File: src/rtl/module_serial_subtractor.sv
// Bit-serial subtractor: S = A - B (mod 2^ANCHO), LSB-first, one full-subtractor
// cell plus a borrow flop, with valid/ready handshakes on both operand and result sides.
module module_serial_subtractor #(
    parameter int ANCHO = 8
) (
    input  logic             clk_i,
    input  logic             rst_n_i,
    input  logic             valid_i,
    output logic             ready_o,
    input  logic [ANCHO-1:0] A_i,
    input  logic [ANCHO-1:0] B_i,
    output logic             valid_o,
    input  logic             ready_i,
    output logic [ANCHO-1:0] S_o,
    output logic             borrow_o,
    output logic             overflow_o
);

    localparam int CNT_W = $clog2(ANCHO);
    localparam logic [CNT_W-1:0] CNT_LAST = CNT_W'(ANCHO - 1);

    typedef enum logic [1:0] {
        ST_IDLE = 2'd0,
        ST_RUN  = 2'd1,
        ST_DONE = 2'd2
    } state_t;

    // Full-subtractor cell: returns {borrow_out, difference}.
    function automatic logic [1:0] full_sub(input logic a, input logic b, input logic br);
        logic d;
        logic bo;
        d  = a ^ b ^ br;
        bo = (~a & b) | (~(a ^ b) & br);
        return {bo, d};
    endfunction

    state_t            state_r;
    state_t            state_next_s;
    logic [ANCHO-1:0]  a_sr_r;
    logic [ANCHO-1:0]  b_sr_r;
    logic [ANCHO-1:0]  result_r;
    logic [CNT_W-1:0]  cnt_r;
    logic              borrow_r;
    logic              a_msb_r;
    logic              b_msb_r;
    logic              overflow_r;
    logic [1:0]        fs_s;
    logic              accept_s;
    logic              last_bit_s;

    assign fs_s       = full_sub(a_sr_r[0], b_sr_r[0], borrow_r);
    assign accept_s   = valid_i && (state_r == ST_IDLE);
    assign last_bit_s = (state_r == ST_RUN) && (cnt_r == CNT_LAST);

    // State register.
    always_ff @(posedge clk_i or negedge rst_n_i) begin
        if (!rst_n_i) begin
            state_r <= ST_IDLE;
        end else begin
            state_r <= state_next_s;
        end
    end

    // Next-state decode.
    always_comb begin
        state_next_s = state_r;
        case (state_r)
            ST_IDLE: begin
                if (valid_i) begin
                    state_next_s = ST_RUN;
                end else begin
                    state_next_s = ST_IDLE;
                end
            end
            ST_RUN: begin
                if (cnt_r == CNT_LAST) begin
                    state_next_s = ST_DONE;
                end else begin
                    state_next_s = ST_RUN;
                end
            end
            ST_DONE: begin
                if (ready_i) begin
                    state_next_s = ST_IDLE;
                end else begin
                    state_next_s = ST_DONE;
                end
            end
            default: state_next_s = ST_IDLE;
        endcase
    end

    // Datapath: operand shift registers, result register, borrow flop, counter.
    always_ff @(posedge clk_i or negedge rst_n_i) begin
        if (!rst_n_i) begin
            a_sr_r     <= {ANCHO{1'b0}};
            b_sr_r     <= {ANCHO{1'b0}};
            result_r   <= {ANCHO{1'b0}};
            cnt_r      <= {CNT_W{1'b0}};
            borrow_r   <= 1'b0;
            a_msb_r    <= 1'b0;
            b_msb_r    <= 1'b0;
            overflow_r <= 1'b0;
        end else if (accept_s) begin
            a_sr_r     <= A_i;
            b_sr_r     <= B_i;
            result_r   <= {ANCHO{1'b0}};
            cnt_r      <= {CNT_W{1'b0}};
            borrow_r   <= 1'b0;
            a_msb_r    <= A_i[ANCHO-1];
            b_msb_r    <= B_i[ANCHO-1];
            overflow_r <= 1'b0;
        end else if (state_r == ST_RUN) begin
            // New difference bit enters at the MSB so the LSB ends up at bit 0.
            result_r <= {fs_s[0], result_r[ANCHO-1:1]};
            a_sr_r   <= {1'b0, a_sr_r[ANCHO-1:1]};
            b_sr_r   <= {1'b0, b_sr_r[ANCHO-1:1]};
            borrow_r <= fs_s[1];
            if (last_bit_s) begin
                cnt_r      <= cnt_r;
                overflow_r <= (a_msb_r != b_msb_r) && (fs_s[0] != a_msb_r);
            end else begin
                cnt_r      <= cnt_r + CNT_W'(1);
                overflow_r <= overflow_r;
            end
        end else begin
            a_sr_r     <= a_sr_r;
            b_sr_r     <= b_sr_r;
            result_r   <= result_r;
            cnt_r      <= cnt_r;
            borrow_r   <= borrow_r;
            a_msb_r    <= a_msb_r;
            b_msb_r    <= b_msb_r;
            overflow_r <= overflow_r;
        end
    end

    assign ready_o    = (state_r == ST_IDLE);
    assign valid_o    = (state_r == ST_DONE);
    assign S_o        = result_r;
    assign borrow_o   = borrow_r;
    assign overflow_o = overflow_r;

endmodule

File: config.mk
export PLATFORM = ihp-sg13g2
export DESIGN_NAME = module_serial_subtractor
export DESIGN_NICKNAME = d
export VERILOG_FILES = /design/src/rtl/module_serial_subtractor.sv
export SDC_FILE = /design/constraint.sdc
export NUM_CORES = 1
export LEC_CHECK = 0
export ABC_CLOCK_PERIOD_IN_PS = 1700
export BUFFER_PORTS_ARGS = -buffer_cell sg13g2_buf_1
export CORE_UTILIZATION = 45
export DETAILED_ROUTE_END_ITERATION = 10
export PLACE_DENSITY = 0.69
export SETUP_SLACK_MARGIN = 0.1
export SYNTH_ARGS = -nofsm -noshare
export SYNTH_HDL_FRONTEND = slang
export SYNTH_SLANG_ARGS = --single-unit
File: constraint.sdc
create_clock -name clk_i -period 1.7 [get_ports clk_i]
set_input_delay 0.34 -clock clk_i [delete_from_list [all_inputs] [get_ports clk_i]]
set_output_delay 0.34 -clock clk_i [all_outputs]
set_load 0.03 [all_outputs]
After elaboration in Yosys (flattened, before gate mapping)
Cells that the tools add are included.

Input port bits: 20. Register bits: 33. Output and inout port bits: 12.

Mux-type cells: 18. Add/subtract/negate cells: 1. Bitwise logic cells: 7. Reduce and logical (&&, ||, !) cells: 8. Eq/ne operators: 6.

Operator list (count): 8-bit 2-to-1 mux (6); 3-bit 2-to-1 mux (3); 1-bit 2-to-1 mux (6); 2-bit case mux with 3 select lines (1); 2-bit 2-to-1 mux (2); 2-bit AND reduction (2); 2-bit nonzero test (2); 3-bit by 1-bit adder with 3-bit output, second input constant (1); 3-bit equality test, second input constant (1); 1-bit logical AND (3); 1-bit AND (2); 2-bit by 1-bit equality test with 1-bit output, second input constant (1); 2-bit equality test, second input constant (1); 2-bit zero test (1); 1-bit != test (2); 2-bit != test, second input constant (1); 1-bit inverter (2); 1-bit XOR (2); 1-bit OR (1).

Longest topological paths before layout
Gate-level depths: netlist of run 1.

Depth in word-level cells: 7. Depth in mapped cells: 6.

Worst setup path before layout of run 1
Ideal clock, no wire load.

Path kind: register -> register. From: register state_r[1]. To: register a_msb_r. Cell stages (with the launch flop): 6. Slack: 758 ps. Setup time: 122 ps. Data arrival time: 820 ps. Buffers on the path: 2. Path through: dfrbpq_1 > nor2_2 > and2_1 > buf_8 > buf_8 > mux2_1.

Longest elaborated chain between the ends: 2.

Ends and longest elaborated chain: start: declaration (line 37) `state_t state_r;`; start signal: assignment (line 60) `state_r <= state_next_s;`; 2-bit zero test; named net ready_o (line 9) `output logic ready_o,`; 1-bit logical AND (line 52) `assign accept_s = valid_i && (state_r == ST_IDLE);`; end signal: assignment (line 110) `a_msb_r <= A_i[ANCHO-1];`; end signal: assignment (line 132) `a_msb_r <= a_msb_r;`; end: declaration (line 44) `logic a_msb_r;`.

The timed path passes the listed nets, and every way through them passes these cells. A chain may end at the register's enable or synchronous reset.

Worst setup path in the final report of run 1
From: register state_r[0]. To: register a_sr_r[7].

Longest elaborated chain between the ends: 3.

Ends and longest elaborated chain: 2-bit zero test (line 52); 1-bit logical AND (line 52); 8-bit 2-to-1 mux / 2-bit nonzero test (equally long branches); end signal: assignment (line 105) `a_sr_r <= A_i;`; end signal: assignment (line 116) `a_sr_r <= {1'b0, a_sr_r[ANCHO-1:1]};`; end signal: assignment (line 127) `a_sr_r <= a_sr_r;`; end: declaration (line 39) `logic [ANCHO-1:0] a_sr_r;`.

Several ways; a longest one is shown, not always the timed one.

==> results of run 1 <==
## where the power goes
group / internal, mW / switching [mW]
clock: 0.206 / 0.187
sequential: 1.53 / 0.150
combinational: 0.314 / 0.494
## cells by family after synthesis
family | count (synthesis) | synth area share
mux | 3 | 0.02009
xor+xnor | 2 | 0.01071
flops | 33 | 0.5965
buf+inv | 16 | 0.06896
simple gates | 55 | 0.1680
compound gates | 35 | 0.1357
## cell usage after synthesis
library cell and count:
dfrbpq_1 33, nand2_1 31, a22oi_1 17, o21ai_1 10, inv_1 8, nand3_1 7
buf_8 5, a21o_1 4, nand2b_1 4, nor3_1 4, a21oi_1 3, mux2_1 3
buf_2 2, nor2b_1 2, a21oi_2 1, and2_1 1, and3_1 1, and4_1 1
buf_1 1, nor2_1 1, nor2_2 1, nor2b_2 1, or2_1 1, xnor2_1 1
xor2_1 1
## flip-flops by register name, indices dropped and copies added, names as in the netlist
| name | count |
|---|---|
| b_msb_r | 1 |
| a_msb_r | 1 |
| S_o | 8 |
| a_sr_r | 8 |
| state_r | 2 |
| borrow_o | 1 |
| overflow_o | 1 |
| b_sr_r | 8 |
| cnt_r | 3 |
## critical path: cells and delay by family (launching register included)
kind / cells / cell delay [ns]
buffers and inverters: 3 / 0.38
and+or+nand+nor: 1 / 0.18
AOI/OAI and AO/OA: 2 / 0.22
DFF: 1 / 0.24
## final cells by class
cell class	count	area [um^2]	area share
repair buffers	44	328.4	0.1072
inverters	8	43.55	0.01421
multi-input cells	95	907.2	0.2960
clock inverters	7	38.10	0.01243
clock buffers	9	130.6	0.04263
flip-flops and latches	33	1617	0.5275
## through the flow
stage	cell area (um^2)	hold slack [ns]	util	power, mW	worst slack, ns
2_1_floorplan	2711	0.2664	-	2.350	0.7581
3_3_place_gp	2896	0.2750	0.4957	2.462	0.5391
3_5_place_dp	2896	0.2824	0.4957	2.511	0.5142
4_1_cts	3065	0.2938	0.5245	2.909	0.5458
5_1_grt	3065	0.2900	0.5245	3.067	0.4276
6_report	3065	0.2905	0.5245	2.883	0.5489
## per-layer routing
| layer | vias to the layer above | part of all wire | global-route usage |
|---|---|---|---|
| Metal4 | 0 | 0.015 | 0 |
| Metal2 | 495 | 0.57 | 0.1478 |
| Metal5 | - | 0 | 0 |
| Metal3 | 18 | 0.42 | 0.08379 |
| Metal1 | 622 | - | - |
## cells in the final DEF, fill, tap and decap left out
cell      count
a22oi_1      17
buf_1        42
inv_1        15
nand2b_1      4
xor2_1        1
xnor2_1       1
dfrbpq_1     33
buf_4        10
and2_1        1
mux2_1        3
nor2b_1       2
nor2_2        1
buf_2         1
a21oi_1       3
o21ai_1      10
nor2_1        1
nand3_1       7
and3_1        1
nor2b_2       1
and4_1        1
nand2_1      31
or2_1         1
a21oi_2       1
a21o_1        4
nor3_1        4
## worst max-delay path by stage
stage               startpoint         to  depth (start not counted)
finish              state_r[0]  a_sr_r[7]                          6
global placement       valid_i  b_sr_r[0]                          6
detailed placement     valid_i  b_sr_r[3]                          6
global route        state_r[0]  b_sr_r[7]                          6
floorplan           state_r[1]    a_msb_r                          5
CTS                 state_r[0]  b_sr_r[7]                          6
==> results.py, run 1 <==
metrics = {
    "setup_path": {
        "critPathLaunchType": "register",
        "crit_fanout": 8,
        "crit_arrival_ns": 1.26,
        "reg2reg_from": "state_r[0]",
        "cp_cell_sequence": "nor2b_2, buf_1, a21oi_2, buf_1, a22oi_1, inv_1",
        "cp-end-kind": "register",
        "required_ns": 1.81,
        "path_common_cell": "buf_1",
        "crit_path_top_delay_cell": "dfrbpq_1",
        "ff2ff_setup_slack_ns": 0.55,
        "worstSetupPathType": "register to register",
        "r2r-end": "a_sr_r[7]",
        "crit_path_max_incr_delay_ns": 0.24,
        "reg2reg_depth": 6,
    },
    "routing": {
        "vias": 1135,
        "drc": 0,
        "via_per_inst": 5.791,
        "wl_metal3_um": 1935,
        "drtIter0Drc": 69,
        "wl_metal4_um": 70,
        "post_drt_wl_per_cell_um": 23.54,
        "first_pass_iters": 4,
        "ant_nets": 0,
        "wl_metal2_um": 2607,
        "drt-total-wl_um": 4613,
    },
    "power_and_ir_drop": {
        "max-vdd-ir-drop_v": 0.006522,
        "p_leak_nw": 185.3,
        "p_per_area_nw_per_um2": 940.8,
    },
    "hold_path": {
        "hold_start": "S_o[0]",
        "holdPathEnd": "S_o[0]",
        "whs_path_depth": 2,
        "hp-class": "register to register",
    },
    "grt": {
        "grt_pass1_wl_um": 7509,
        "antenna_found_initial": 0,
        "grt_usage": 0.05594,
        "grt_overflow": 0,
        "grt_max_degree": 9,
        "grt_pass1_vias": 1173,
    },
    "floorplanning": {
        "pin_count": 32,
        "die_area_um2": 12680,
        "core_area_um2": 5842,
        "num_tap_cells": 0,
        "fp-row-count": 20,
        "die_w_um": 112.6,
        "initial_core_util": 0.4640,
        "die_y_um": 112.6,
    },
    "timing": {
        "worstMarginPinSlew_ns": 0.2212,
        "layout_min_cycle_time_ns": 1.151,
        "fmax_mhz": 868.7,
        "drv_fanout": 0,
        "slew_viol_final": 0,
        "totalNegativeSetupSlack_ns": 0,
        "max-slew-margin-rel": 0.9118,
        "setup_violations": 0,
        "finalClockSkew_ns": 0.004937,
        "final_hold_viol_count": 0,
        "grt_setup_unrepaired": "no",
        "post-route-period-util": 0.6771,
    },
    "synth": {
        "syn_avg_cell_area_um2": 18.82,
        "synth.top_cell.area_share": 0.5965,
        "synth_largest_area_cell": "dfrbpq_1",
        "ys_seq_area_frac": 0.5965,
        "syn_area_um2": 2711,
        "yosys_warnings": 1,
        "synth_seq_cells": 33,
        "synthCells": 144,
        "synth_area_leaders": "dfrbpq_1 (60%), nand2_1 (8.3%), a22oi_1 (6.8%), buf_8 (4.4%), o21ai_1 (3.3%)",
        "synthesis.nets": 164,
        "yosys.cell_types.count": 25,
    },
    "layout": {
        "n_antenna_cell": 0,
        "nets": 211,
        "drive_gt1_frac": 0.07143,
        "area_growth_pct": 13.05,
        "filler_cell_count": 346,
        "final_cell_count_no_fill": 196,
    },
    "job": {
        "maxCapViolations": 0,
    },
    "placed_design": {
        "dp_hpwl_um": 3638,
        "gp_congestion": 0.4756,
        "dp_cells": 180,
        "io_buffers": 31,
    },
    "clock_network": {
        "root_buffer": "buf_4",
        "cts_tree": "built",
        "cts_setup_buffers": 0,
        "cts_buffers": 9,
        "cts.clk_slew.worst_paths_ns": 0.04,
        "h-tree-depth": 3,
        "cts_buffer_depth": 2,
        "clock-sinks": 33,
        "ctsResizeCount": 0,
        "hold_buffers": 0,
        "clock_latency_ns": 0.22,
    },
    "outcome": {
        "status": "finished, final reports clean",
    },
}
(Power assumes the default switching activity.)
==> run 2: changes to the inputs <==
--- a/config.mk
+++ b/config.mk
@@ -5,11 +5,12 @@
 export SDC_FILE = /design/constraint.sdc
 export NUM_CORES = 1
 export LEC_CHECK = 0
-export ABC_CLOCK_PERIOD_IN_PS = 1700
+export ABC_AREA = 1
+export ABC_CLOCK_PERIOD_IN_PS = 1000
 export BUFFER_PORTS_ARGS = -buffer_cell sg13g2_buf_1
 export CORE_UTILIZATION = 45
 export DETAILED_ROUTE_END_ITERATION = 10
-export PLACE_DENSITY = 0.69
+export PLACE_DENSITY = 0.72
 export SETUP_SLACK_MARGIN = 0.1
 export SYNTH_ARGS = -nofsm -noshare
 export SYNTH_HDL_FRONTEND = slang
==> constraint.sdc (replaced) <==
create_clock -name clk_i -period 1 [get_ports clk_i]
set_input_delay 0.2 -clock clk_i [delete_from_list [all_inputs] [get_ports clk_i]]
set_output_delay 0.2 -clock clk_i [all_outputs]
set_load 0.03 [all_outputs]
==> results.py, run 2 <==
metrics = {
    "synth": {
        "synth_area_leaders": "dfrbpq_1 (60%), o21ai_1 (10%), inv_1 (5.7%), nand2_1 (5.7%), a22oi_1 (5.7%)",
        "synth_largest_area_cell": "dfrbpq_1",
        "yosys.cell_types.count": 16,
        "yosysMostFrequentCell": "dfrbpq_1",
        "synthMuxAreaShare": 0,
        "synth_seq_cells": 33,
        "synth_compound_area_frac": 0.1720,
        "synth_xor_area_frac": 0,
        "synthCells": 156,
        "syn_area_um2": 2676,
        "synth_commonest_cells": "dfrbpq_1 (33), o21ai_1 (30), inv_1 (28)",
        "synth.top_cell.area_share": 0.6042,
        "ys.flop_type": "dfrbpq_1",
        "syn_avg_cell_area_um2": 17.16,
        "synthesis.nets": 176,
        "synth-simple-area-share": 0.1119,
        "synth_comb_area_leader": "compound AO/OA/AOI/OAI gates",
        "yosys_warnings": 1,
        "ys_seq_area_frac": 0.6042,
    },
    "routing": {
        "post_drt_wl_per_cell_um": 21.61,
        "via_per_inst": 5.509,
        "first_pass_iters": 4,
        "drc": 0,
        "drt-total-wl_um": 4710,
        "drtIter0Drc": 49,
        "vias": 1201,
        "ant_nets": 0,
    },
    "clock_network": {
        "root_buffer": "buf_4",
        "hold_buffers": 0,
        "cts_buffer_depth": 2,
        "cts.clk_slew.worst_paths_ns": 0.04,
        "cts_tree": "built",
        "clock-sinks": 33,
        "cts_buffers": 9,
        "h-tree-depth": 3,
        "clock_latency_ns": 0.22,
    },
    "hold_path": {
        "whs_path_depth": 3,
        "holdPathEnd": "a_msb_r",
        "hp-class": "input pin to register",
        "hold_start": "A_i[7]",
    },
    "placed_design": {
        "io_buffers": 31,
        "pre_cts_slack_ns": 0.09857,
        "place_area_um2": 2914,
        "dp_hpwl_um": 3598,
        "dp_cells": 195,
        "gp_congestion": 0.4807,
    },
    "setup_path": {
        "ff2ff_setup_slack_ns": 0.14,
        "cp-end-kind": "register",
        "worstSetupPathType": "register to register",
        "r2r-end": "S_o[3]",
        "critPathLaunchType": "register",
        "reg2reg_depth": 7,
        "required_ns": 1.10,
        "crit_fanout": 8,
        "reg2reg_from": "state_r[1]",
        "crit_arrival_ns": 0.95,
    },
    "power_and_ir_drop": {
        "max-vdd-ir-drop_v": 0.005939,
        "finalPower_mw": 5.109,
        "combPwrFrac": 0.313,
        "switching_share": 0.3038,
        "clkPwrFrac": 0.130,
        "intPower_mw": 3.557,
        "p_per_area_nw_per_um2": 1614,
        "p_leak_nw": 178.1,
        "p_sw_mw": 1.552,
        "seqPwrFrac": 0.556,
    },
    "floorplanning": {
        "fp-row-count": 20,
        "die_area_um2": 12570,
        "num_tap_cells": 0,
        "die_y_um": 112.1,
        "pin_count": 32,
        "core_area_um2": 5806,
        "die_w_um": 112.1,
        "initial_core_util": 0.4609,
    },
    "timing": {
        "setup_violations": 0,
        "fmax_mhz": 1166,
        "worstMarginPinSlew_ns": 0.1687,
        "max-slew-margin-rel": 0.9327,
        "totalNegativeSetupSlack_ns": 0,
        "post-route-period-util": 0.8575,
        "final_hold_viol_count": 0,
        "drv_fanout": 0,
        "layout_min_cycle_time_ns": 0.8575,
        "slew_viol_final": 0,
        "grt_setup_unrepaired": "yes",
        "finalClockSkew_ns": 0.004050,
        "timing.hold.ws_ns": 0.1646,
        "worst_slack_ns": 0.1425,
    },
    "layout": {
        "final_common_cell": "buf_1",
        "fin_area_um2": 3166,
        "final_cell_count_no_fill": 218,
        "area_growth_pct": 18.31,
        "fin_util": 0.5453,
        "n_antenna_cell": 0,
        "final_cell_mix": "buf_1 (41), inv_1 (35), dfrbpq_1 (31)",
        "drive_gt1_frac": 0.1560,
        "filler_cell_count": 342,
        "nets": 233,
    },
    "grt": {
        "antenna_found_initial": 0,
        "grt_overflow": 0,
        "grt_pass1_wl_um": 7416,
        "grt_usage": 0.05545,
        "grt_pass1_vias": 1203,
        "grt_max_degree": 9,
    },
    "job": {
        "maxCapViolations": 0,
    },
    "outcome": {
        "status": "finished, final reports clean",
    },
}
run 2: changes by cell type after synthesis, moves of 4 or more:
cell     previous run  this run
nand2_1            31        21
a21o_1              4         0
inv_4               0         4
nand3_1             7         2
nor3_1              4         0
inv_1               8        28
nor2_1              1         5
o21ai_1            10        30
run 2: cell type report:
class | instances | area, um^2 | area share
clock inverter | 7 | 38.10 | 0.01203
timing repair buffer | 52 | 413.7 | 0.1307
sequential | 33 | 1620 | 0.5117
inverter | 32 | 196.0 | 0.06189
clock buffer | 9 | 130.6 | 0.04126
multi-input combinational | 85 | 767.5 | 0.2424
run 2: how the worst max path moves through the flow:
stage	start	to	slack, ns	cells after the start
2_1_floorplan	state_r[1]	a_msb_r	0.15	6
3_3_place_gp	state_r[1]	a_sr_r[6]	0.13	6
3_5_place_dp	state_r[1]	b_sr_r[6]	0.1	7
4_1_cts	state_r[1]	a_sr_r[4]	0.09	6
5_1_grt	state_r[1]	a_sr_r[4]	0.08	7
6_report	state_r[1]	S_o[3]	0.14	7
run 2: critical path: stages (launching register included):
cell and delay, ns:
dfrbpq_2 0.20, nor2_2 0.08, nand2_2 0.11, inv_4 0.06, nor2_2 0.06, inv_4 0.03
buf_1 0.11, o21ai_1 0.08
run 2: cell families (layout without fill, tap and decap cells):
| logic type | count (synthesis) | after routing |
|---|---|---|
| AOI/OAI and AO/OA | 48 | 48 |
| buffers and inverters | 38 | 100 |
| DFF | 33 | 33 |
| and+or+nand+nor | 37 | 37 |
run 2: routing by layer:
metal,routed length (um),track usage,vias up,part of all wire
Metal2,2782,0.1541,537,0.59
Metal4,71,0,0,0.015
Metal3,1856,0.07746,16,0.39
Metal5,0,0,-,0
Metal1,-,-,648,-
run 2: what timing repair did:
| action | CTS | global route |
|---|---|---|
| gates resized for setup | 3 | 9 |
| pin swaps | 0 | 3 |
| setup buffers | 0 | 7 |
| endpoints found under the hold margin | 0 | 0 |
| setup endpoints to repair | 10 | 24 |
run 2: power groups by stage:
stage	logic [mW]	clock network, mW	registers, mW
floorplan	1.10	0	2.94
global placement	1.43	0	2.83
detailed placement	1.47	0	2.86
CTS	1.49	0.671	2.84
global route	1.78	0.749	2.89
finish	1.60	0.665	2.84
==> run 3: changes to the inputs <==
--- a/config.mk
+++ b/config.mk
@@ -9,8 +9,10 @@
 export ABC_CLOCK_PERIOD_IN_PS = 1000
 export BUFFER_PORTS_ARGS = -buffer_cell sg13g2_buf_1
 export CORE_UTILIZATION = 45
+export CTS_CLUSTER_SIZE = 7
 export DETAILED_ROUTE_END_ITERATION = 10
 export PLACE_DENSITY = 0.72
+export REMOVE_ABC_BUFFERS = 1
 export SETUP_SLACK_MARGIN = 0.1
 export SYNTH_ARGS = -nofsm -noshare
 export SYNTH_HDL_FRONTEND = slang
==> results.py, run 3 (same netlist as run 2, synthesis figures left out) <==
metrics = {
    "routing": {
        "via_per_inst": 5.558,
        "first_pass_iters": 4,
        "drc": 0,
        "drt-total-wl_um": 4820,
        "drtIter0Drc": 67,
        "post_drt_wl_per_cell_um": 21.33,
        "vias": 1256,
        "ant_nets": 0,
    },
    "timing": {
        "slew_viol_final": 0,
        "layout_min_cycle_time_ns": 0.8773,
        "fmax_mhz": 1140,
        "finalClockSkew_ns": 0.003986,
        "drv_fanout": 0,
        "setup_violations": 0,
        "timing.hold.ws_ns": 0.1623,
        "post-route-period-util": 0.8773,
        "grt_setup_unrepaired": "yes",
        "final_hold_viol_count": 0,
        "totalNegativeSetupSlack_ns": 0,
        "max-slew-margin-rel": 0.9106,
        "worstMarginPinSlew_ns": 0.2241,
    },
    "power_and_ir_drop": {
        "max-vdd-ir-drop_v": 0.02083,
        "clkPwrFrac": 0.129,
        "combPwrFrac": 0.326,
        "p_per_area_nw_per_um2": 1612,
        "intPower_mw": 3.626,
        "p_sw_mw": 1.594,
        "seqPwrFrac": 0.545,
        "switching_share": 0.3054,
        "p_leak_nw": 173.7,
    },
    "outcome": {
        "status": "finished, final reports clean",
    },
    "floorplanning": {
        "die_area_um2": 12570,
        "core_area_um2": 5806,
        "fp-row-count": 20,
        "die_y_um": 112.1,
        "num_tap_cells": 0,
        "pin_count": 32,
        "die_w_um": 112.1,
        "initial_core_util": 0.4609,
    },
    "clock_network": {
        "cts_tree": "built",
        "cts_buffers": 9,
        "h-tree-depth": 3,
        "cts_buffer_depth": 2,
        "cts.clk_slew.worst_paths_ns": 0.04,
        "root_buffer": "buf_4",
        "hold_buffers": 0,
        "clock-sinks": 33,
        "clock_latency_ns": 0.22,
    },
    "setup_path": {
        "critPathLaunchType": "register",
        "crit_path_top_delay_cell": "dfrbpq_2",
        "r2r-end": "S_o[7]",
        "crit_path_max_incr_delay_ns": 0.21,
        "crit_arrival_ns": 0.97,
        "reg2reg_from": "state_r[0]",
        "cp_cell_sequence": "nor2_2, nand2_2, inv_4, nor2_2, inv_4, buf_2, o21ai_1",
        "cp-end-kind": "register",
        "crit_fanout": 8,
        "reg2reg_depth": 7,
        "worstSetupPathType": "register to register",
        "required_ns": 1.09,
        "ff2ff_setup_slack_ns": 0.12,
    },
    "hold_path": {
        "holdPathEnd": "a_sr_r[7]",
        "whs_path_depth": 3,
        "hold_start": "A_i[7]",
        "hp-class": "input pin to register",
    },
    "layout": {
        "area_growth_pct": 21.02,
        "final_common_cell": "buf_1",
        "nets": 241,
        "drive_gt1_frac": 0.1549,
        "final_cell_mix": "buf_1 (47), inv_1 (35), dfrbpq_1 (31)",
        "multiInputGateArea_um2": 763.9,
        "ff_latch_area_um2": 1620,
        "filler_cell_count": 346,
        "n_antenna_cell": 0,
    },
    "grt": {
        "grt_max_degree": 9,
        "grt_util_metal3": 0.08964,
        "grt_pass1_wl_um": 7581,
        "grt_pass1_vias": 1243,
        "grt_overflow": 0,
        "grt_most_used_layer": "Metal2",
        "grt_util_metal2": 0.1422,
        "grt_usage": 0.05637,
        "antenna_found_initial": 0,
        "grtUsagemetal4": 0,
    },
    "job": {
        "maxCapViolations": 0,
    },
    "placed_design": {
        "gp_congestion": 0.4743,
        "io_buffers": 31,
        "dp_hpwl_um": 3579,
    },
}
## run 3: stage by stage
stage          total power [mW]  setup WS, ns  cells  instance area, um^2  utilization
2_1_floorplan             3.821       0.08881    150                 2573            -
3_5_place_dp              4.356       0.09445    198                 2945       0.5072
6_report                  5.220        0.1227    226                 3239       0.5578
5_1_grt                   5.562       0.07276    226                 3239       0.5578
3_3_place_gp              4.283        0.1340    198                 2945       0.5072
4_1_cts                   5.046       0.09735    214                 3119       0.5372
## run 3: per-layer routing
layer	routed length, um	vias up
Metal2	2541	556
Metal4	167	0
Metal1	-	667
Metal3	2111	33
Metal5	0	-
## run 3: area by class of cell
| cell class | count | area share |
|---|---|---|
| flip-flops and latches | 33 | 0.5003 |
| clock buffers | 9 | 0.04034 |
| clock inverters | 7 | 0.01176 |
| multi-input cells | 85 | 0.2359 |
| repair buffers | 60 | 0.1513 |
| inverters | 32 | 0.06050 |
## run 3: repair_timing
action,CTS,global route
setup buffers,0,12
endpoints found under the hold margin,0,0
resized for setup,3,13
setup endpoints to repair,9,28
pin swaps,0,7
## run 3: worst max path at each step
stage                     startpoint         to  slack (ns)
after CTS                 state_r[1]    valid_o         0.1
after detailed placement  state_r[1]    b_msb_r        0.09
after global placement    state_r[1]  b_sr_r[7]        0.13
after global routing      state_r[0]  a_sr_r[1]        0.07
final                     state_r[0]     S_o[7]        0.12
after floorplan           state_r[1]   borrow_o        0.09
## run 3: power by group through the flow
| stage | Sequential [mW] | Combinational [mW] | Clock, mW |
|---|---|---|---|
| 2_1_floorplan | 2.94 | 0.883 | 0 |
| 3_3_place_gp | 2.83 | 1.45 | 0 |
| 3_5_place_dp | 2.86 | 1.49 | 0 |
| 4_1_cts | 2.84 | 1.51 | 0.690 |
| 5_1_grt | 2.89 | 1.92 | 0.759 |
| 6_report | 2.84 | 1.70 | 0.675 |
## run 3: worst max-delay path, delay by kind of cell (launching register included)
family	cells	cell delay [ns]
AO/OA/AOI/OAI	1	0.11
AND/OR/NAND/NOR	3	0.20
buffers and inverters	3	0.21
flip-flops	1	0.21
